## src/rtl/wb_mbox_pkg.sv

```systemverilog
// Shared constants and helpers for the Wishbone mailbox FIFO block.
package wb_mbox_pkg;

  localparam int WB_DW = 32;
  localparam int WB_SW = 4;

  // Occupancy needs one bit beyond the pointer so that "full" (== depth) is representable.
  function automatic int lvl_w(input int depth);
    return $clog2(depth) + 1;
  endfunction

endpackage

```

## src/rtl/wb_mbox_sync_fifo.sv

```systemverilog
// Single-clock FIFO with registered occupancy; full/empty decode from the level register.
module wb_mbox_sync_fifo
  import wb_mbox_pkg::*;
#(
  parameter int DEPTH = 8,
  parameter int DATA_W = 32,
  localparam int LVL_W = lvl_w(DEPTH),
  localparam int PTR_W = $clog2(DEPTH)
) (
  input  logic              clk_i,
  input  logic              rst_n_i,
  input  logic              push,
  input  logic              pop,
  input  logic [DATA_W-1:0] wr_data,
  output logic [DATA_W-1:0] rd_data,
  output logic              full,
  output logic              empty,
  output logic [LVL_W-1:0]  level
);

  logic [DATA_W-1:0] mem [DEPTH];
  logic [PTR_W-1:0]  wr_ptr;
  logic [PTR_W-1:0]  rd_ptr;
  logic              do_push;
  logic              do_pop;

  assign full    = (level == LVL_W'(DEPTH));
  assign empty   = (level == '0);
  assign do_push = push & ~full;
  assign do_pop  = pop & ~empty;
  assign rd_data = mem[rd_ptr];

  always_ff @(posedge clk_i or negedge rst_n_i) begin
    if (!rst_n_i) begin
      wr_ptr <= '0;
      rd_ptr <= '0;
      level  <= '0;
    end else begin
      if (do_push) wr_ptr <= wr_ptr + PTR_W'(1);
      if (do_pop)  rd_ptr <= rd_ptr + PTR_W'(1);
      case ({do_push, do_pop})
        2'b10:   level <= level + LVL_W'(1);
        2'b01:   level <= level - LVL_W'(1);
        default: level <= level;
      endcase
    end
  end

  // Storage is not reset; contents are only observable through a valid level.
  always_ff @(posedge clk_i) begin
    if (do_push) mem[wr_ptr] <= wr_data;
  end

endmodule

```

## src/rtl/wb_mbox_fifo.sv

```systemverilog
// Wishbone classic slave exposing a one-word mailbox: writes feed TX FIFO, reads drain RX FIFO.
// Optional WB_MBOX_ERR_EN: overflow/underflow accesses terminate with err instead of ack.
module wb_mbox_fifo
  import wb_mbox_pkg::*;
#(
  parameter int DEPTH = 8,
  parameter int AW = 32,
  localparam int LVL_W = lvl_w(DEPTH)
) (
  input  logic             clk_i,
  input  logic             rst_n_i,
  input  logic             wb_cyc_i,
  input  logic             wb_stb_i,
  input  logic             wb_we_i,
  input  logic [AW-1:0]    wb_adr_i,
  input  logic [WB_SW-1:0] wb_sel_i,
  input  logic [WB_DW-1:0] wb_dat_i,
  output logic             wb_ack_o,
  output logic             wb_err_o,
  output logic             wb_rty_o,
  output logic             wb_stall_o,
  output logic [WB_DW-1:0] wb_dat_o,
  output logic             tx_valid_o,
  input  logic             tx_ready_i,
  output logic [WB_DW-1:0] tx_data_o,
  input  logic             rx_valid_i,
  output logic             rx_ready_o,
  input  logic [WB_DW-1:0] rx_data_i,
  output logic [LVL_W-1:0] tx_level_o,
  output logic [LVL_W-1:0] rx_level_o,
  output logic             ovf_o,
  output logic             unf_o,
  input  logic             flag_clr_i
);

  function automatic logic [WB_DW-1:0] sel_mask(input logic [WB_DW-1:0] d,
                                                input logic [WB_SW-1:0] sel);
    logic [WB_DW-1:0] r;
    for (int i = 0; i < WB_SW; i++) r[i*8 +: 8] = sel[i] ? d[i*8 +: 8] : 8'h00;
    return r;
  endfunction

  logic             accept, tx_push, rx_pop, ovf_set, unf_set;
  logic             tx_full, tx_empty, rx_full, rx_empty;
  logic [WB_DW-1:0] tx_head, rx_head;
  logic             busy, term_p1, fault_p1;
  logic [WB_DW-1:0] dat_p1;
  logic             unused_adr;

  assign unused_adr = ^wb_adr_i;

  assign accept  = wb_cyc_i & wb_stb_i & ~busy;
  assign tx_push = accept & wb_we_i & ~tx_full;
  assign ovf_set = accept & wb_we_i & tx_full;
  assign rx_pop  = accept & ~wb_we_i & ~rx_empty;
  assign unf_set = accept & ~wb_we_i & rx_empty;

  wb_mbox_sync_fifo #(.DEPTH(DEPTH), .DATA_W(WB_DW)) u_tx (
    .clk_i   (clk_i),
    .rst_n_i (rst_n_i),
    .push    (tx_push),
    .pop     (tx_ready_i),
    .wr_data (sel_mask(wb_dat_i, wb_sel_i)),
    .rd_data (tx_head),
    .full    (tx_full),
    .empty   (tx_empty),
    .level   (tx_level_o)
  );

  wb_mbox_sync_fifo #(.DEPTH(DEPTH), .DATA_W(WB_DW)) u_rx (
    .clk_i   (clk_i),
    .rst_n_i (rst_n_i),
    .push    (rx_valid_i),
    .pop     (rx_pop),
    .wr_data (rx_data_i),
    .rd_data (rx_head),
    .full    (rx_full),
    .empty   (rx_empty),
    .level   (rx_level_o)
  );

  // ---- stage p1: termination, read data and sticky flags ----
  // busy persists while the master keeps stb up after termination, so a held
  // strobe is one transfer; it drops once stb is seen low.
  always_ff @(posedge clk_i or negedge rst_n_i) begin
    if (!rst_n_i) begin
      busy     <= 1'b0;
      term_p1  <= 1'b0;
      fault_p1 <= 1'b0;
      dat_p1   <= '0;
      ovf_o    <= 1'b0;
      unf_o    <= 1'b0;
    end else begin
      busy     <= accept | (busy & wb_cyc_i & wb_stb_i);
      term_p1  <= accept;
      fault_p1 <= ovf_set | unf_set;
      if (accept & ~wb_we_i) dat_p1 <= rx_empty ? '0 : rx_head;
      ovf_o    <= ovf_set | (ovf_o & ~flag_clr_i);
      unf_o    <= unf_set | (unf_o & ~flag_clr_i);
    end
  end

`ifdef WB_MBOX_ERR_EN
  assign wb_ack_o = term_p1 & ~fault_p1;
  assign wb_err_o = term_p1 & fault_p1;
`else
  logic unused_fault;
  assign unused_fault = fault_p1;
  assign wb_ack_o     = term_p1;
  assign wb_err_o     = 1'b0;
`endif

  assign wb_rty_o   = 1'b0;
  assign wb_stall_o = wb_cyc_i & wb_stb_i & ~wb_ack_o & ~wb_err_o;
  assign wb_dat_o   = dat_p1;
  assign tx_valid_o = ~tx_empty;
  assign tx_data_o  = tx_empty ? '0 : tx_head;
  assign rx_ready_o = ~rx_full;

endmodule
```

## config.mk

```make
export PLATFORM = ihp-sg13g2
export DESIGN_NAME = wb_mbox_fifo
export DESIGN_NICKNAME = d
export VERILOG_FILES = /design/src/rtl/wb_mbox_pkg.sv /design/src/rtl/wb_mbox_sync_fifo.sv /design/src/rtl/wb_mbox_fifo.sv
export SDC_FILE = /design/constraint.sdc
export NUM_CORES = 1
export LEC_CHECK = 0
export BUFFER_PORTS_ARGS = -buffer_cell sg13g2_buf_2
export CORE_ASPECT_RATIO = 1.2
export CORE_UTILIZATION = 60
export CTS_BUF_LIST = sg13g2_buf_4 sg13g2_buf_8
export DETAILED_ROUTE_END_ITERATION = 16
export PLACE_DENSITY = 0.82
export SLEW_MARGIN = 40
export SYNTH_ARGS = -nofsm -noshare
export SYNTH_HDL_FRONTEND = slang
export SYNTH_HIERARCHICAL = 1
export SYNTH_SLANG_ARGS = --single-unit
```

## constraint.sdc

```tcl
create_clock -name clk_i -period 1.8 [get_ports clk_i]
set_input_delay 0.09 -clock clk_i [delete_from_list [all_inputs] [get_ports clk_i]]
set_output_delay 0.09 -clock clk_i [all_outputs]
set_load 0.01 [all_outputs]
```

# After elaboration in Yosys (flattened, before gate mapping)
# Memories as Yosys holds them, arrays and structs flattened.
# Cells that the tools add are included.
# op_classes
n_addsub	8
n_reduce_logical	4
n_mux	12
bitwise_logic	28
n_eq_ne	6
# op_table
operator	count
$mux W32	2
$mux W8	4
$and A1 B1 Y1	17
$pmux W4 S2	2
$add A3 B1 Y3 const B	4
$add A4 B1 Y4 const B	2
$eq A4 B4 Y1 const B	2
$logic_not A4 Y1	2
$not A1 Y1	8
$sub A4 B1 Y4 const B	2
$eq A2 B1 Y1 const B	2
$eq A2 B2 Y1 const B	2
$mux W1	4
$reduce_bool A2 Y1	2
$or A1 B1 Y1	3
# word_totals
n_memories	2
ff_bits	56
mem_bits_rw	512
out_inout_bits	80
elab_cells	71
# mem_list
name	depth	word_bits	rd	rd_ports_with_merged_regs	write_ports	line_no	rtl
u_rx.mem	8	32	1	0	1	wb_mbox_sync_fifo.sv:21	logic [DATA_W-1:0] mem [DEPTH];
u_tx.mem	8	32	1	0	1	wb_mbox_sync_fifo.sv:21	

# Depth between registers and ports, before layout
# Gate-level depths: netlist (run 1).
# depth
depth_word	7
depth_mapped	11
ltp_nobuf	8

# Modules after synthesis
# The synthesis (run 1) kept the hierarchy.
# by_module_without_submodules
mod	area_each_um2	seq_area_each_um2	n_inst	cells_per_inst
wb_mbox_sync_fifo at u_rx	22660.0	13031.0	1	764
wb_mbox_sync_fifo at u_tx	22621.9	13031.0	1	763
wb_mbox_fifo	3599.8	1763.6	1	194

# Least setup slack after synthesis (run 1)
# Ideal clock, no wire load.
# synth_timing
kind	flip-flop to flip-flop
start	reg u_tx.level[2]
end	mem u_tx.mem[7][10]
t_required_ps	1678
path_stages_with_launch	12
arrival_ps	1494
n_path_buf	3
period_less_slack_ps	1617
path_slack_ps	183
path_cell_list	dfrbpq_1 -> buf_16 -> nor3_2 -> nand2_2 -> inv_1 -> nor4_1 -> nand2_1 -> a21oi_2 -> and3_1 -> buf_8 -> buf_16 -> mux2_1
# synth_between
elab_chain_len	6
# synth_lines
element	line_no	rtl
start, declared	wb_mbox_sync_fifo.sv:18	output logic [LVL_W-1:0] level
start signal, assigned	wb_mbox_sync_fifo.sv:42	2'b10: level <= level + LVL_W'(1);
start signal, assigned	wb_mbox_sync_fifo.sv:43	2'b01: level <= level - LVL_W'(1);
start signal, assigned	wb_mbox_sync_fifo.sv:44	default: level <= level;
$eq A4 B4 Y1	wb_mbox_sync_fifo.sv:27	assign full = (level == LVL_W'(DEPTH));
named net tx_full	wb_mbox_fifo.sv:44	logic tx_full, tx_empty, rx_full, rx_empty;
$not A1 Y1	wb_mbox_fifo.sv:53	assign tx_push = accept & wb_we_i & ~tx_full;
$and A1 B1 Y1	wb_mbox_fifo.sv:53	
named net tx_push	wb_mbox_fifo.sv:43	logic accept, tx_push, rx_pop, ovf_set, unf_set;
$and A1 B1 Y1	wb_mbox_sync_fifo.sv:29	assign do_push = push & ~full;
$mux W1	wb_mbox_sync_fifo.sv:51	if (do_push) mem[wr_ptr] <= wr_data;
$mux W1 (implied by the code)	wb_mbox_sync_fifo.sv:51	
end, declared	wb_mbox_sync_fifo.sv:21	
# The timed path passes the listed nets, and every way through them passes these cells.

# Worst setup path in the final report (run 1)
# layout_timing
start	reg u_tx.level[2]
end	mem u_tx.mem[7][0]
# The elaborated chain is that of the path after synthesis.

==> results of run 1 <==
## Yosys cell counts
master and count:
sg13g2_mux4_1 128, sg13g2_nor2_1 9, sg13g2_nor3_2 3, sg13g2_mux2_1 604
sg13g2_nor4_1 3, sg13g2_inv_1 12, sg13g2_and3_1 4, sg13g2_nor2b_1 76
sg13g2_nand4_1 6, sg13g2_xor2_1 2, sg13g2_a21o_1 4, sg13g2_buf_16 19
sg13g2_tiehi 2, sg13g2_buf_1 103, sg13g2_xnor2_1 12, sg13g2_mux2_2 4
sg13g2_nand2_1 13, sg13g2_dfrbpq_1 568, sg13g2_tielo 1, sg13g2_nand2b_1 5
sg13g2_nand2_2 5, sg13g2_buf_2 8, sg13g2_buf_8 46, sg13g2_buf_4 16
sg13g2_a221oi_1 4, sg13g2_a21oi_2 2, sg13g2_a21oi_1 10, sg13g2_nand3_1 5
sg13g2_o21ai_1 4, sg13g2_nor3_1 3, sg13g2_a22oi_1 2, sg13g2_and2_1 38
## per-stage QoR
stage	total power [µW]	util	cells	setup TNS (ps)	cell area, µm²
floorplan	36800	-	2232	0	52600
global placement	39300	0.653	2379	0	52600
detailed placement	39800	0.653	2379	-375	52600
CTS	46900	0.689	2514	0	55600
global route	48600	0.690	2516	-42.2	55600
finish	46800	0.690	2516	0	55600
## state kept, by name (all words and copies together) (netlist names)
signal and count:
u_tx/level 4, wb_dat_o 32, u_rx/wr_ptr 3, u_tx/wr_ptr 3, u_rx/level 4, u_tx/mem 256
u_rx/rd_ptr 3, u_rx/mem 256, busy 1, ovf_o 1, u_tx/rd_ptr 3, wb_ack_o 1
unf_o 1
## power breakdown
part	internal [µW]	total, µW	switching [µW]
clock network	3960	7090	3130
logic	8500	13000	4520
registers	24600	26700	2080
total	37100	46800	9730
## layout make-up
type / instances / share of cell area
clock buffer: 97 / 0.0411
inverter: 12 / 0.00117
multi-input combinational: 946 / 0.324
sequential: 568 / 0.500
tie: 514 / 0.0671
timing repair buffer: 379 / 0.0668
## timing repair
| action | in CTS | in global routing |
|---|---|---|
| setup endpoints to repair | 39 | 80 |
| hold buffers | 38 | 0 |
| pin swaps | 0 | 1 |
| hold endpoints to repair | 266 | 0 |
| setup buffers | 0 | 2 |
| gates resized for setup | 3 | 10 |
## cell families after synthesis
kind of cell,Yosys count,share of synthesized area
AO/OA/AOI/OAI,26,0.00586
multiplexers,736,0.326
AND/OR/NAND/NOR,170,0.0320
other,3,0.000445
buffers and inverters,204,0.0627
XOR/XNOR,14,0.00416
flip-flops,568,0.569
## tightest hold or removal path, delay by kind of cell
| kind | cells | cell delay [ps] |
|---|---|---|
| AND/OR/NAND/NOR | 1 | 50 |
| buffers and inverters | 2 | 120 |
| AO/OA/AOI/OAI | 1 | 120 |
## final timing paths
kind                                startpoint        endpoint  slack, ps
worst min register to register  u_rx/wr_ptr[0]  u_rx/wr_ptr[0]        320
worst max register to register   u_tx/level[2]  u_tx/mem[7][0]        110
worst max-delay path             u_tx/level[2]  u_tx/mem[7][0]        110
min in group asynchronous              rst_n_i   u_rx/level[2]        360
max in group asynchronous              rst_n_i    wb_dat_o[21]        860
worst min-delay path                   wb_we_i           ovf_o         60
## routing by layer
metal,routed length [µm],track usage,vias to the layer above
Metal5,0,0,-
Metal4,1540,0.00257,0
Metal3,32400,0.148,197
Metal2,46600,0.270,6833
Metal1,-,-,7866
==> impl_results.md, run 1 <==
* Setup repair after global routing missed its margin: true
* First-pass GRT wire length at 124 mm
* Top delay family on crit path: simple AND/OR/NAND/NOR gates
* Vert. Die Dim at 348 µm
* Final Critical Period at 1690 ps
* TritonCTS Buffers at 88
* Initial drt markers at 577
* Crit-path max FO at 8
* Transition at the pin with the smallest max-transition slack at 648 ps
* Final worst setup slack at 107 ps
* Number of DRC violations after detailed routing at 0
* Number of vias in the routed layout at 14.9k
* Sequential cell area fraction in the yosys report at 0.569
* Ratio of cells with drive above 1 in the final layout at 0.136
* Number of antenna violations at the first check in global routing at 0
* Clock Root Buffer: sg13g2_buf_8
* Worst hold slack at 62.7 ps
* Placer Congestion at 0.502
* Gate Count Post-Synth at 1721
* Via density per instance at 5.92
* Detail-routed net length per standard cell at 32.0 µm
* Wire length reported by the detailed router at 80.5 mm
* Tap cells at 0
* Register clock-pin slew on the reported worst setup and hold paths at 30 ps
* Leftover overflow at the end of global routing at 0
* Filler Cell Count at 3301
* Net count of the finished layout at 2617
* Worst hold path depth at 4
* Total area of multi-input combinational cells at 0.0180 mm²
* Count of cell types in the netlist at 32
* Commonest non-fill, non-tap cell in the layout: sg13g2_mux2_1
* Most frequent cells in the layout: sg13g2_mux2_1, sg13g2_dfrbpq_1, sg13g2_tiehi
* Period utilisation layout at 0.940
* Insertion delay of the later-clocked pin in the worst-skew pair at 360 ps
* CTS tree: built
* Sequence of cells on the critical path: nor3_2, nand2_2, inv_1, nor4_2, nand2_1, a21oi_2, and3_1, buf_1, buf_4, mux2_1
* Syn_area_per_cell at 28.4 µm²
* Top-level I/O count at 188
* Count of H-tree levels built during CTS at 4
* Number of cells on the critical path at 10
* Count of inserted antenna diode cells at 0
* Power per cell area at 841 mW/mm²
* Total track usage at 0.102
* Critical path type: register to register
* Starting density of the core at 0.606
* Dominant cells by area after synthesis: sg13g2_dfrbpq_1, sg13g2_mux2_1, sg13g2_mux4_1
* Number of nets with antenna violations after routing at 0
* Yosys top cell area share at 0.569
* Endpoint required time on the critical path at 2040 ps
* Failing checks: max-fanout violations
* Final hold vios at 0
* CTS max path bufs at 3
* TritonCTS Sinks at 568
* CP arrival at 1930 ps
* Highest-delay cell along the critical path: sg13g2_dfrbpq_1
* Maximum Capacitance Violations at 0
* Layout area overhead at 13.8%
* Combined area of all synthesized cells at 0.0489 mm²
* Core Box Area at 0.0806 mm²
* Run status: finished with violations
* HPWL Detailed at 60.6 mm
* Number of endpoints failing setup at the final stage at 0
* Standard-cell row count at 82
* Overall die area at 0.103 mm²
* Chip Width at 296 µm
* Area used by sequential logic in the layout at 0.0278 mm²
* Count of input and output buffers at 153
* Buf/Inv on CP at 3
* Number of synthesis warnings at 5
* Worst hold path type: primary input to register
* Place WS at -50.1 ps
* Leak Pwr at 1.98 µW
* Worst rel slew slack at 0.742
* Number of slew-limit violations in the final report at 0
* Worst clock skew at 13.7 ps
* CP startpoint kind: register
* Worst-case reg-to-reg path depth at 10
* Count of TritonRoute iterations in the first routing pass at 4
* Worst ir drop on vdd at 17.3 mV
* Largest stage delay on the critical path at 210 ps
* Critical Path Sink Type: register
* Number of global-route vias before repair at 16.6k
* Highest attainable clock frequency at 0.591 GHz
* Largest area contributor in the synthesized netlist: sg13g2_dfrbpq_1
* Maximum number of pins on one net before global-route repair at 17
* Flip-flop and latch count after synthesis at 568
* Pins over their fanout limit at 1
(Power assumes the default switching activity.)
==> inputs of run 2 (changes only) <==
--- a/config.mk
+++ b/config.mk
@@ -5,8 +5,10 @@
 export SDC_FILE = /design/constraint.sdc
 export NUM_CORES = 1
 export LEC_CHECK = 0
+export ABC_AREA = 1
 export BUFFER_PORTS_ARGS = -buffer_cell sg13g2_buf_2
 export CORE_ASPECT_RATIO = 1.2
+export CORE_MARGIN = 17
 export CORE_UTILIZATION = 60
 export CTS_BUF_LIST = sg13g2_buf_4 sg13g2_buf_8
 export DETAILED_ROUTE_END_ITERATION = 16
==> run 2 against run 1 <==
Against the previous run: the flow still finishes with violations (max-fanout violations); sequential power shrank 3%; fmax is 4.5% lower; die area shrank 0.53%; count of clock-buffer cells in the layout unchanged; combinational power decreased by 6%; sequential share of layout area down 0.87 points; final area increased by 1.8%; synthesized area rose by 0.10%; sequential cell count unchanged; critical endpoint is now u_tx/mem[7][27]; largest power group unchanged; highest routed layer is now Metal5.
==> impl_results.md, run 2 <==
* Maximum Capacitance Violations at 0 (unchanged)
* Register clock-pin slew on the reported worst setup and hold paths at 30 ps (about the same)
* CTS max path bufs at 3 (unchanged)
* Worst hold path depth at 3 (-1)
* Starting density of the core at 0.607 (+0.000630)
* Dominant cells by area after synthesis: sg13g2_dfrbpq_1, sg13g2_o21ai_1, sg13g2_nand2_1
* Ratio of cells with drive above 1 in the final layout at 0.118 (-0.0179)
* Highest attainable clock frequency at 0.564 GHz (-4.5%)
* TritonCTS Buffers at 88 (unchanged)
* Final Critical Period at 1770 ps (+78.8 ps)
* Initial drt markers at 1521 (+160%)
* CP startpoint kind: register
* Most frequent cells in the layout: sg13g2_nand2_1, sg13g2_o21ai_1, sg13g2_dfrbpq_1
* Leftover overflow at the end of global routing at 0 (unchanged)
* Count of input and output buffers at 153 (unchanged)
* Flip-flop and latch count after synthesis at 568 (unchanged)
* Placer Congestion at 0.458 (-8.8%)
* DRT Metal2 WL at 53.2 mm (+14%)
* Net count of the finished layout at 3843 (+47%)
* Pins over their fanout limit at 1 (unchanged)
* Number of DRC violations after detailed routing at 0 (unchanged)
* Combinational Power Share at 0.270 (-0.008)
* Endpoint required time on the critical path at 2020 ps (-20 ps)
* Terminating pin of the worst hold path: u_rx/mem[1][20]
* Most frequent cell after synthesis: sg13g2_nand2_1
* Wire length on Metal3 at 36.6 mm (+13%)
* CP arrival at 1990 ps (+60 ps)
* Worst hold path type: primary input to register
* Routed Metal4 length at 6.91 mm (+350%)
* Run status: finished with violations
* Standard-cell row count at 82 (unchanged)
* Area of all placed cells without fillers at 0.0566 mm² (+1.8%)
* Switching power as a share of total power at 0.266 (+0.0577)
* Vert. Die Dim at 347 µm (-0.24%)
* Placed cell area at 0.0538 mm² (+2.2%)
* Via density per instance at 6.01 (+1.6%)
* Yosys top cell area share at 0.569 (about the same)
* Commonest register cell after synthesis: sg13g2_dfrbpq_1
* Number of vias in the routed layout at 22.5k (+51%)
* Critical path type: register to register
* Top-level I/O count at 188 (unchanged)
* Place WS at -54.5 ps (-4.37 ps)
* Critical Path Sink Type: register
* HP Start: rx_data_i[20]
* Leak Pwr at 1.83 µW (-7.6%)
* Worst rel slew slack at 0.843 (+0.102)
* Period utilisation layout at 0.984 (+0.0438)
* Setup TNS at 0 ps (unchanged)
* Clock Root Buffer: sg13g2_buf_8
* Number of endpoints failing setup at the final stage at 0 (unchanged)
* Register-to-register setup slack at 30 ps (-80 ps)
* Crit-path max FO at 8 (unchanged)
* CTS tree: built
* Number of nets with antenna violations after routing at 0 (unchanged)
* Setup repair after global routing missed its margin: true
* Count of cell types in the netlist at 29 (-9.4%)
* Tap cells at 0 (unchanged)
* Worst clock skew at 9.39 ps (-4.30 ps)
* Count of TritonRoute iterations in the first routing pass at 5 (+1)
* Clock power frac at 0.156 (+0.004)
* Net switching power of the design at 12000 µW (+23%)
* First-pass GRT wire length at 150 mm (+21%)
* Count of inserted antenna diode cells at 0 (unchanged)
* Chip Width at 295 µm (-0.29%)
* HPWL Detailed at 73.5 mm (+21%)
* Total track usage at 0.121 (+0.0188)
* Overall die area at 0.102 mm² (-0.53%)
* Number of synthesis warnings at 5 (unchanged)
* Sequential cell area fraction in the yosys report at 0.569 (about the same)
* Wire length reported by the detailed router at 96.7 mm (+20%)
* Layout area overhead at 15.7%
* Number of global-route vias before repair at 22.1k (+34%)
* Power per cell area at 798 mW/mm² (-5.1%)
* Finished Core Util at 0.702 (+0.0124)
* Detail-routed net length per standard cell at 25.9 µm (-19%)
* Final worst setup slack at 28.4 ps (-78.8 ps)
* Power share of the sequential group at 0.574 (+0.004)
* TritonCTS Sinks at 568 (unchanged)
* Final hold vios at 0 (unchanged)
* Worst ir drop on vdd at 18.0 mV (+4.4%)
* Worst R2R Start: u_tx/level[2]
* Maximum number of pins on one net before global-route repair at 17 (unchanged)
* Commonest non-fill, non-tap cell in the layout: sg13g2_nand2_1
* Core Box Area at 0.0806 mm² (unchanged)
* Synth cell count leaders: sg13g2_nand2_1, sg13g2_o21ai_1, sg13g2_dfrbpq_1
* Gate Count Post-Synth at 2808 (+63%)
* Transition at the pin with the smallest max-transition slack at 393 ps (-255 ps)
* Largest area contributor in the synthesized netlist: sg13g2_dfrbpq_1
* Count of H-tree levels built during CTS at 4 (unchanged)
* End of the worst register-to-register path: u_tx/mem[7][27]
* Failing checks: max-fanout violations
* Syn_area_per_cell at 17.4 µm² (-39%)
* Internal power of the cells at 33200 µW (-10%)
* Worst-case reg-to-reg path depth at 11 (+1)
* Number of antenna violations at the first check in global routing at 0 (unchanged)
* Insertion delay of the later-clocked pin in the worst-skew pair at 350 ps (about the same)
* Combined area of all synthesized cells at 0.0489 mm² (+0.10%)
* Number of slew-limit violations in the final report at 0 (unchanged)
run 2: cell types whose count changed after synthesis, sizes merged, moves of 91 or more:
| cell | change |
|---|---|
| a221oi | +91 |
| mux2 | -566 |
| mux4 | -128 |
| inv | +161 |
| nand2 | +655 |
| o21ai | +567 |
run 2: critical path: stages (launching register included):
cell             delay [ps]
sg13g2_dfrbpq_1         250
sg13g2_nor2_2            90
sg13g2_nand2_1           60
sg13g2_nor2b_1           60
sg13g2_nor4_2           170
sg13g2_nand2_2          160
sg13g2_nor2b_2          190
sg13g2_nand3_1          190
sg13g2_buf_4            150
sg13g2_buf_4            110
sg13g2_buf_1            100
sg13g2_o21ai_1           90
run 2: area by class of cell:
type                            instances  area [µm²]
Sequential cell                       568       27800
Fill cell                            3745       24000
Multi-Input combinational cell       1849       17000
Timing Repair Buffer                  541        4760
Tie cell                              514        3730
Clock buffer                           97        2290
Inverter                              173         969
run 2: metrics by stage:
stage                     instances  hold WS, ps  total power, µW
after global placement         3618          267            37100
after CTS                      3727         25.0            44900
after detailed placement       3618          273            37800
after global routing           3742         28.7            47400
after floorplan                3319          186            33700
final                          3742         63.1            45200
run 2: kinds of logic (layout without fill, tap and decap cells):
| kind of cell | Yosys count | count (layout) | synth area share |
|---|---|---|---|
| AND/OR/NAND/NOR | 961 | 961 | 0.158 |
| AO/OA/AOI/OAI | 828 | 828 | 0.168 |
| flip-flops | 568 | 568 | 0.569 |
| buffers and inverters | 388 | 811 | 0.0840 |
| multiplexers | 42 | 42 | 0.0156 |
| XOR/XNOR | 18 | 18 | 0.00534 |
| other | 3 | 514 | 0.000445 |
run 2: per-layer routing:
layer / global-route usage / up-vias / part of all wire
Metal1: - / 11300 / -
Metal2: 0.324 / 10300 / 0.55
Metal3: 0.165 / 921 / 0.38
Metal4: 0.00813 / 4 / 0.071
Metal5: 0 / - / 0.00036
run 2: worst max-delay path by stage:
stage	start	end	slack (ps)	depth (start not counted)
2_1_floorplan	u_tx/level[0]	u_tx/mem[3][10]	410	11
3_3_place_gp	u_tx/level[0]	u_tx/mem[5][24]	130	10
3_5_place_dp	u_tx/level[0]	u_tx/mem[5][27]	-50	10
4_1_cts	u_tx/level[0]	u_tx/mem[1][15]	1	10
5_1_grt	u_tx/level[2]	u_tx/mem[7][8]	-90	11
6_report	u_tx/level[2]	u_tx/mem[7][27]	30	11
run 2: power by group through the flow:
stage / sequential (µW) / clock (µW) / combinational (µW)
after floorplan: 25500 / 0 / 8250
after global placement: 25900 / 0 / 11300
after detailed placement: 26100 / 0 / 11700
after CTS: 25900 / 7080 / 11900
after global routing: 26300 / 7520 / 13500
final: 26000 / 7040 / 12200
run 2: what timing repair did:
| item | in CTS | in global routing |
|---|---|---|
| endpoints found under the setup margin | 103 | 245 |
| endpoints found under the hold margin | 11 | 0 |
| setup buffers | 4 | 15 |
| gates resized for setup | 25 | 48 |
| pin swaps | 2 | 4 |
| hold buffers | 8 | 0 |
==> inputs of run 3 (changes only) <==
--- a/config.mk
+++ b/config.mk
@@ -12,7 +12,7 @@
 export CORE_UTILIZATION = 60
 export CTS_BUF_LIST = sg13g2_buf_4 sg13g2_buf_8
 export DETAILED_ROUTE_END_ITERATION = 16
-export PLACE_DENSITY = 0.82
+export PLACE_DENSITY = 0.91
 export SLEW_MARGIN = 40
 export SYNTH_ARGS = -nofsm -noshare
 export SYNTH_HDL_FRONTEND = slang
==> run 3 against run 2 <==
Against the previous run: the run still ends with max-fanout violations unresolved; largest power group unchanged; critical path depth shrank 1; clock power grew 0.9%; non-clock buffer count shrank 14; core utilization shrank 0.27 points; register-to-register slack is essentially flat; sequential share of layout area grew 0.18 points; worst setup slack lost 1.1 ps; die area is the same; sequential power is essentially flat; total power grew 0.30%; fmax is essentially flat; critical endpoint is now u_tx/mem[0][14]; worst hold slack lost 23 ps.
==> impl_results.md, run 3 (synthesis results as in run 2) <==
* Count of input and output buffers at 153 (unchanged)
* Standard-cell row count at 82 (unchanged)
* Transition at the pin with the smallest max-transition slack at 361 ps (-32.3 ps)
* Number of endpoints failing setup at the final stage at 0 (unchanged)
* Worst rel slew slack at 0.856 (+0.0129)
* Detail-routed net length per standard cell at 26.8 µm (+3.6%)
* CTS max path bufs at 3 (unchanged)
* Period utilisation layout at 0.985 (about the same)
* Final Critical Period at 1770 ps (+1.10 ps)
* Crit-path max FO at 8 (unchanged)
* Wire length reported by the detailed router at 99.9 mm (+3.2%)
* Initial drt markers at 1929 (+27%)
* Core Box Area at 0.0806 mm² (unchanged)
* Number of vias in the routed layout at 22.9k (+1.8%)
* Via density per instance at 6.15 (+2.2%)
* Starting density of the core at 0.607 (unchanged)
* Overall die area at 0.102 mm² (unchanged)
* Power per cell area at 804 mW/mm² (+0.69%)
* Worst hold slack at 39.7 ps (-23.4 ps)
* Critical path type: register to register
* Number of DRC violations after detailed routing at 0 (unchanged)
* Layout area overhead at 15.3%
* Leftover overflow at the end of global routing at 0 (unchanged)
* Setup TNS at 0 ps (unchanged)
* Number of antenna violations at the first check in global routing at 0 (unchanged)
* Number of nets with antenna violations after routing at 0 (unchanged)
* Final instance count without filler cells at 3728 (-0.37%)
* Worst path most repeated cell: sg13g2_nand2_1
* Register clock-pin slew on the reported worst setup and hold paths at 40 ps (about the same)
* Ratio of cells with drive above 1 in the final layout at 0.119 (+0.000978)
* Wire length on Metal3 at 37.4 mm (+2.1%)
* Highest-delay cell along the critical path: sg13g2_dfrbpq_1
* Highest attainable clock frequency at 0.564 GHz (about the same)
* Critical Path Sink Type: register
* Total track usage at 0.122 (+0.00107)
* Worst ir drop on vdd at 15.3 mV (-15%)
* Top delay family on crit path: simple AND/OR/NAND/NOR gates
* CP startpoint kind: register
* Pins over their fanout limit at 1 (unchanged)
* Count of inserted antenna diode cells at 0 (unchanged)
* Net count of the finished layout at 3829 (-0.36%)
* Routed Metal4 length at 9.29 mm (+35%)
* First-pass GRT wire length at 150 mm (+0.14%)
* Count of TritonRoute iterations in the first routing pass at 7 (+2)
* DRT Metal2 WL at 53.0 mm (-0.27%)
* Count of H-tree levels built during CTS at 4 (unchanged)
* Clock Root Buffer: sg13g2_buf_8
* Top-level I/O count at 188 (unchanged)
* Insertion delay of the later-clocked pin in the worst-skew pair at 360 ps (about the same)
* CP arrival at 1960 ps (-30 ps)
* Final hold vios at 0 (unchanged)
* Placer Congestion at 0.476 (+4.1%)
* Finished Core Util at 0.700 (-0.00268)
* Most frequent cells in the layout: sg13g2_nand2_1, sg13g2_o21ai_1, sg13g2_dfrbpq_1
* Placed cell area at 0.0537 mm² (-0.13%)
* Tap cells at 0 (unchanged)
* Number of global-route vias before repair at 21.5k (-2.9%)
* Leak Pwr at 1.89 µW (+3.7%)
* Failing checks: max-fanout violations
* Placed Cells at 3617 (-0.028%)
* Chip Width at 295 µm (unchanged)
* CTS tree: built
* Largest stage delay on the critical path at 250 ps (about the same)
* TritonCTS Sinks at 568 (unchanged)
* Endpoint required time on the critical path at 1990 ps (-30 ps)
* Maximum number of pins on one net before global-route repair at 17 (unchanged)
* Commonest non-fill, non-tap cell in the layout: sg13g2_nand2_1
* Area of all placed cells without fillers at 0.0564 mm² (-0.38%)
* Maximum Capacitance Violations at 0 (unchanged)
* Number of slew-limit violations in the final report at 0 (unchanged)
* Buf/Inv on CP at 2 (-1)
* Vert. Die Dim at 347 µm (unchanged)
* Sequence of cells on the critical path: nor2_2, nand2_1, nor2b_1, nor4_2, nand2_2, nor3_1, nand2_1, buf_2, buf_1, o21ai_1
* HPWL Detailed at 72.5 mm (-1.3%)
* Setup repair after global routing missed its margin: true
* Worst clock skew at 12.2 ps (+2.83 ps)
* TritonCTS Buffers at 88 (unchanged)
* Worst hold path type: primary input to register
* Run status: finished with violations
[run 3: changes by cell type in the layout (fill, tap and decap cells not counted), sizes merged]
cell,change
dlygate4sd3,-1
buf,-13
[run 3: worst paths after layout]
path	from	endpoint	slack, ps	cells past startpoint
min reg2reg	wb_dat_o[17]	wb_dat_o[17]	290	2
max reg2reg	u_tx/level[2]	u_tx/mem[0][14]	30	10
min	rx_data_i[1]	u_rx/mem[1][1]	40	3
max in group asynchronous	rst_n_i	u_tx/level[0]	780	4
min in group asynchronous	rst_n_i	wb_dat_o[9]	430	2
max	u_tx/level[2]	u_tx/mem[0][14]	30	10
[run 3: cell type report]
class,count,area (µm²)
inverter,173,963
timing repair buffer,527,4580
fill,3455,24200
tie,514,3730
multi-input combinational,1849,17000
clock buffer,97,2290
sequential,568,27800
[run 3: worst register-to-register path, stage delays in order, from the launching register on]
cell and delay [ps]:
sg13g2_dfrbpq_1 250, sg13g2_nor2_2 80, sg13g2_nand2_1 60, sg13g2_nor2b_1 80
sg13g2_nor4_2 180, sg13g2_nand2_2 140, sg13g2_nor3_1 160, sg13g2_nand2_1 140
sg13g2_buf_2 170, sg13g2_buf_1 150, sg13g2_o21ai_1 200
[run 3: repair_timing]
item	4_1_cts	5_1_grt
setup buffers	0	7
pin swaps	0	8
endpoints found under the setup margin	25	265
hold buffers	7	0
resized for setup	21	46
hold endpoints to repair	10	0
[run 3: layer usage]
metal | GRT usage | part of all wire
Metal3 | 0.164 | 0.37
Metal5 | 0 | 0.0013
Metal2 | 0.329 | 0.53
Metal4 | 0.00895 | 0.093
[run 3: power by group]
group,internal (µW),switching [µW]
Combinational,5130,7070
Sequential,24100,1980
Clock,3960,3140
[run 3: through the flow]
stage | power [µW] | setup WS, ps
6_report | 45300 | 27.3
5_1_grt | 47300 | -110
4_1_cts | 44900 | 4.40
3_5_place_dp | 37700 | 41.1
3_3_place_gp | 37000 | 142
2_1_floorplan | 33700 | 407
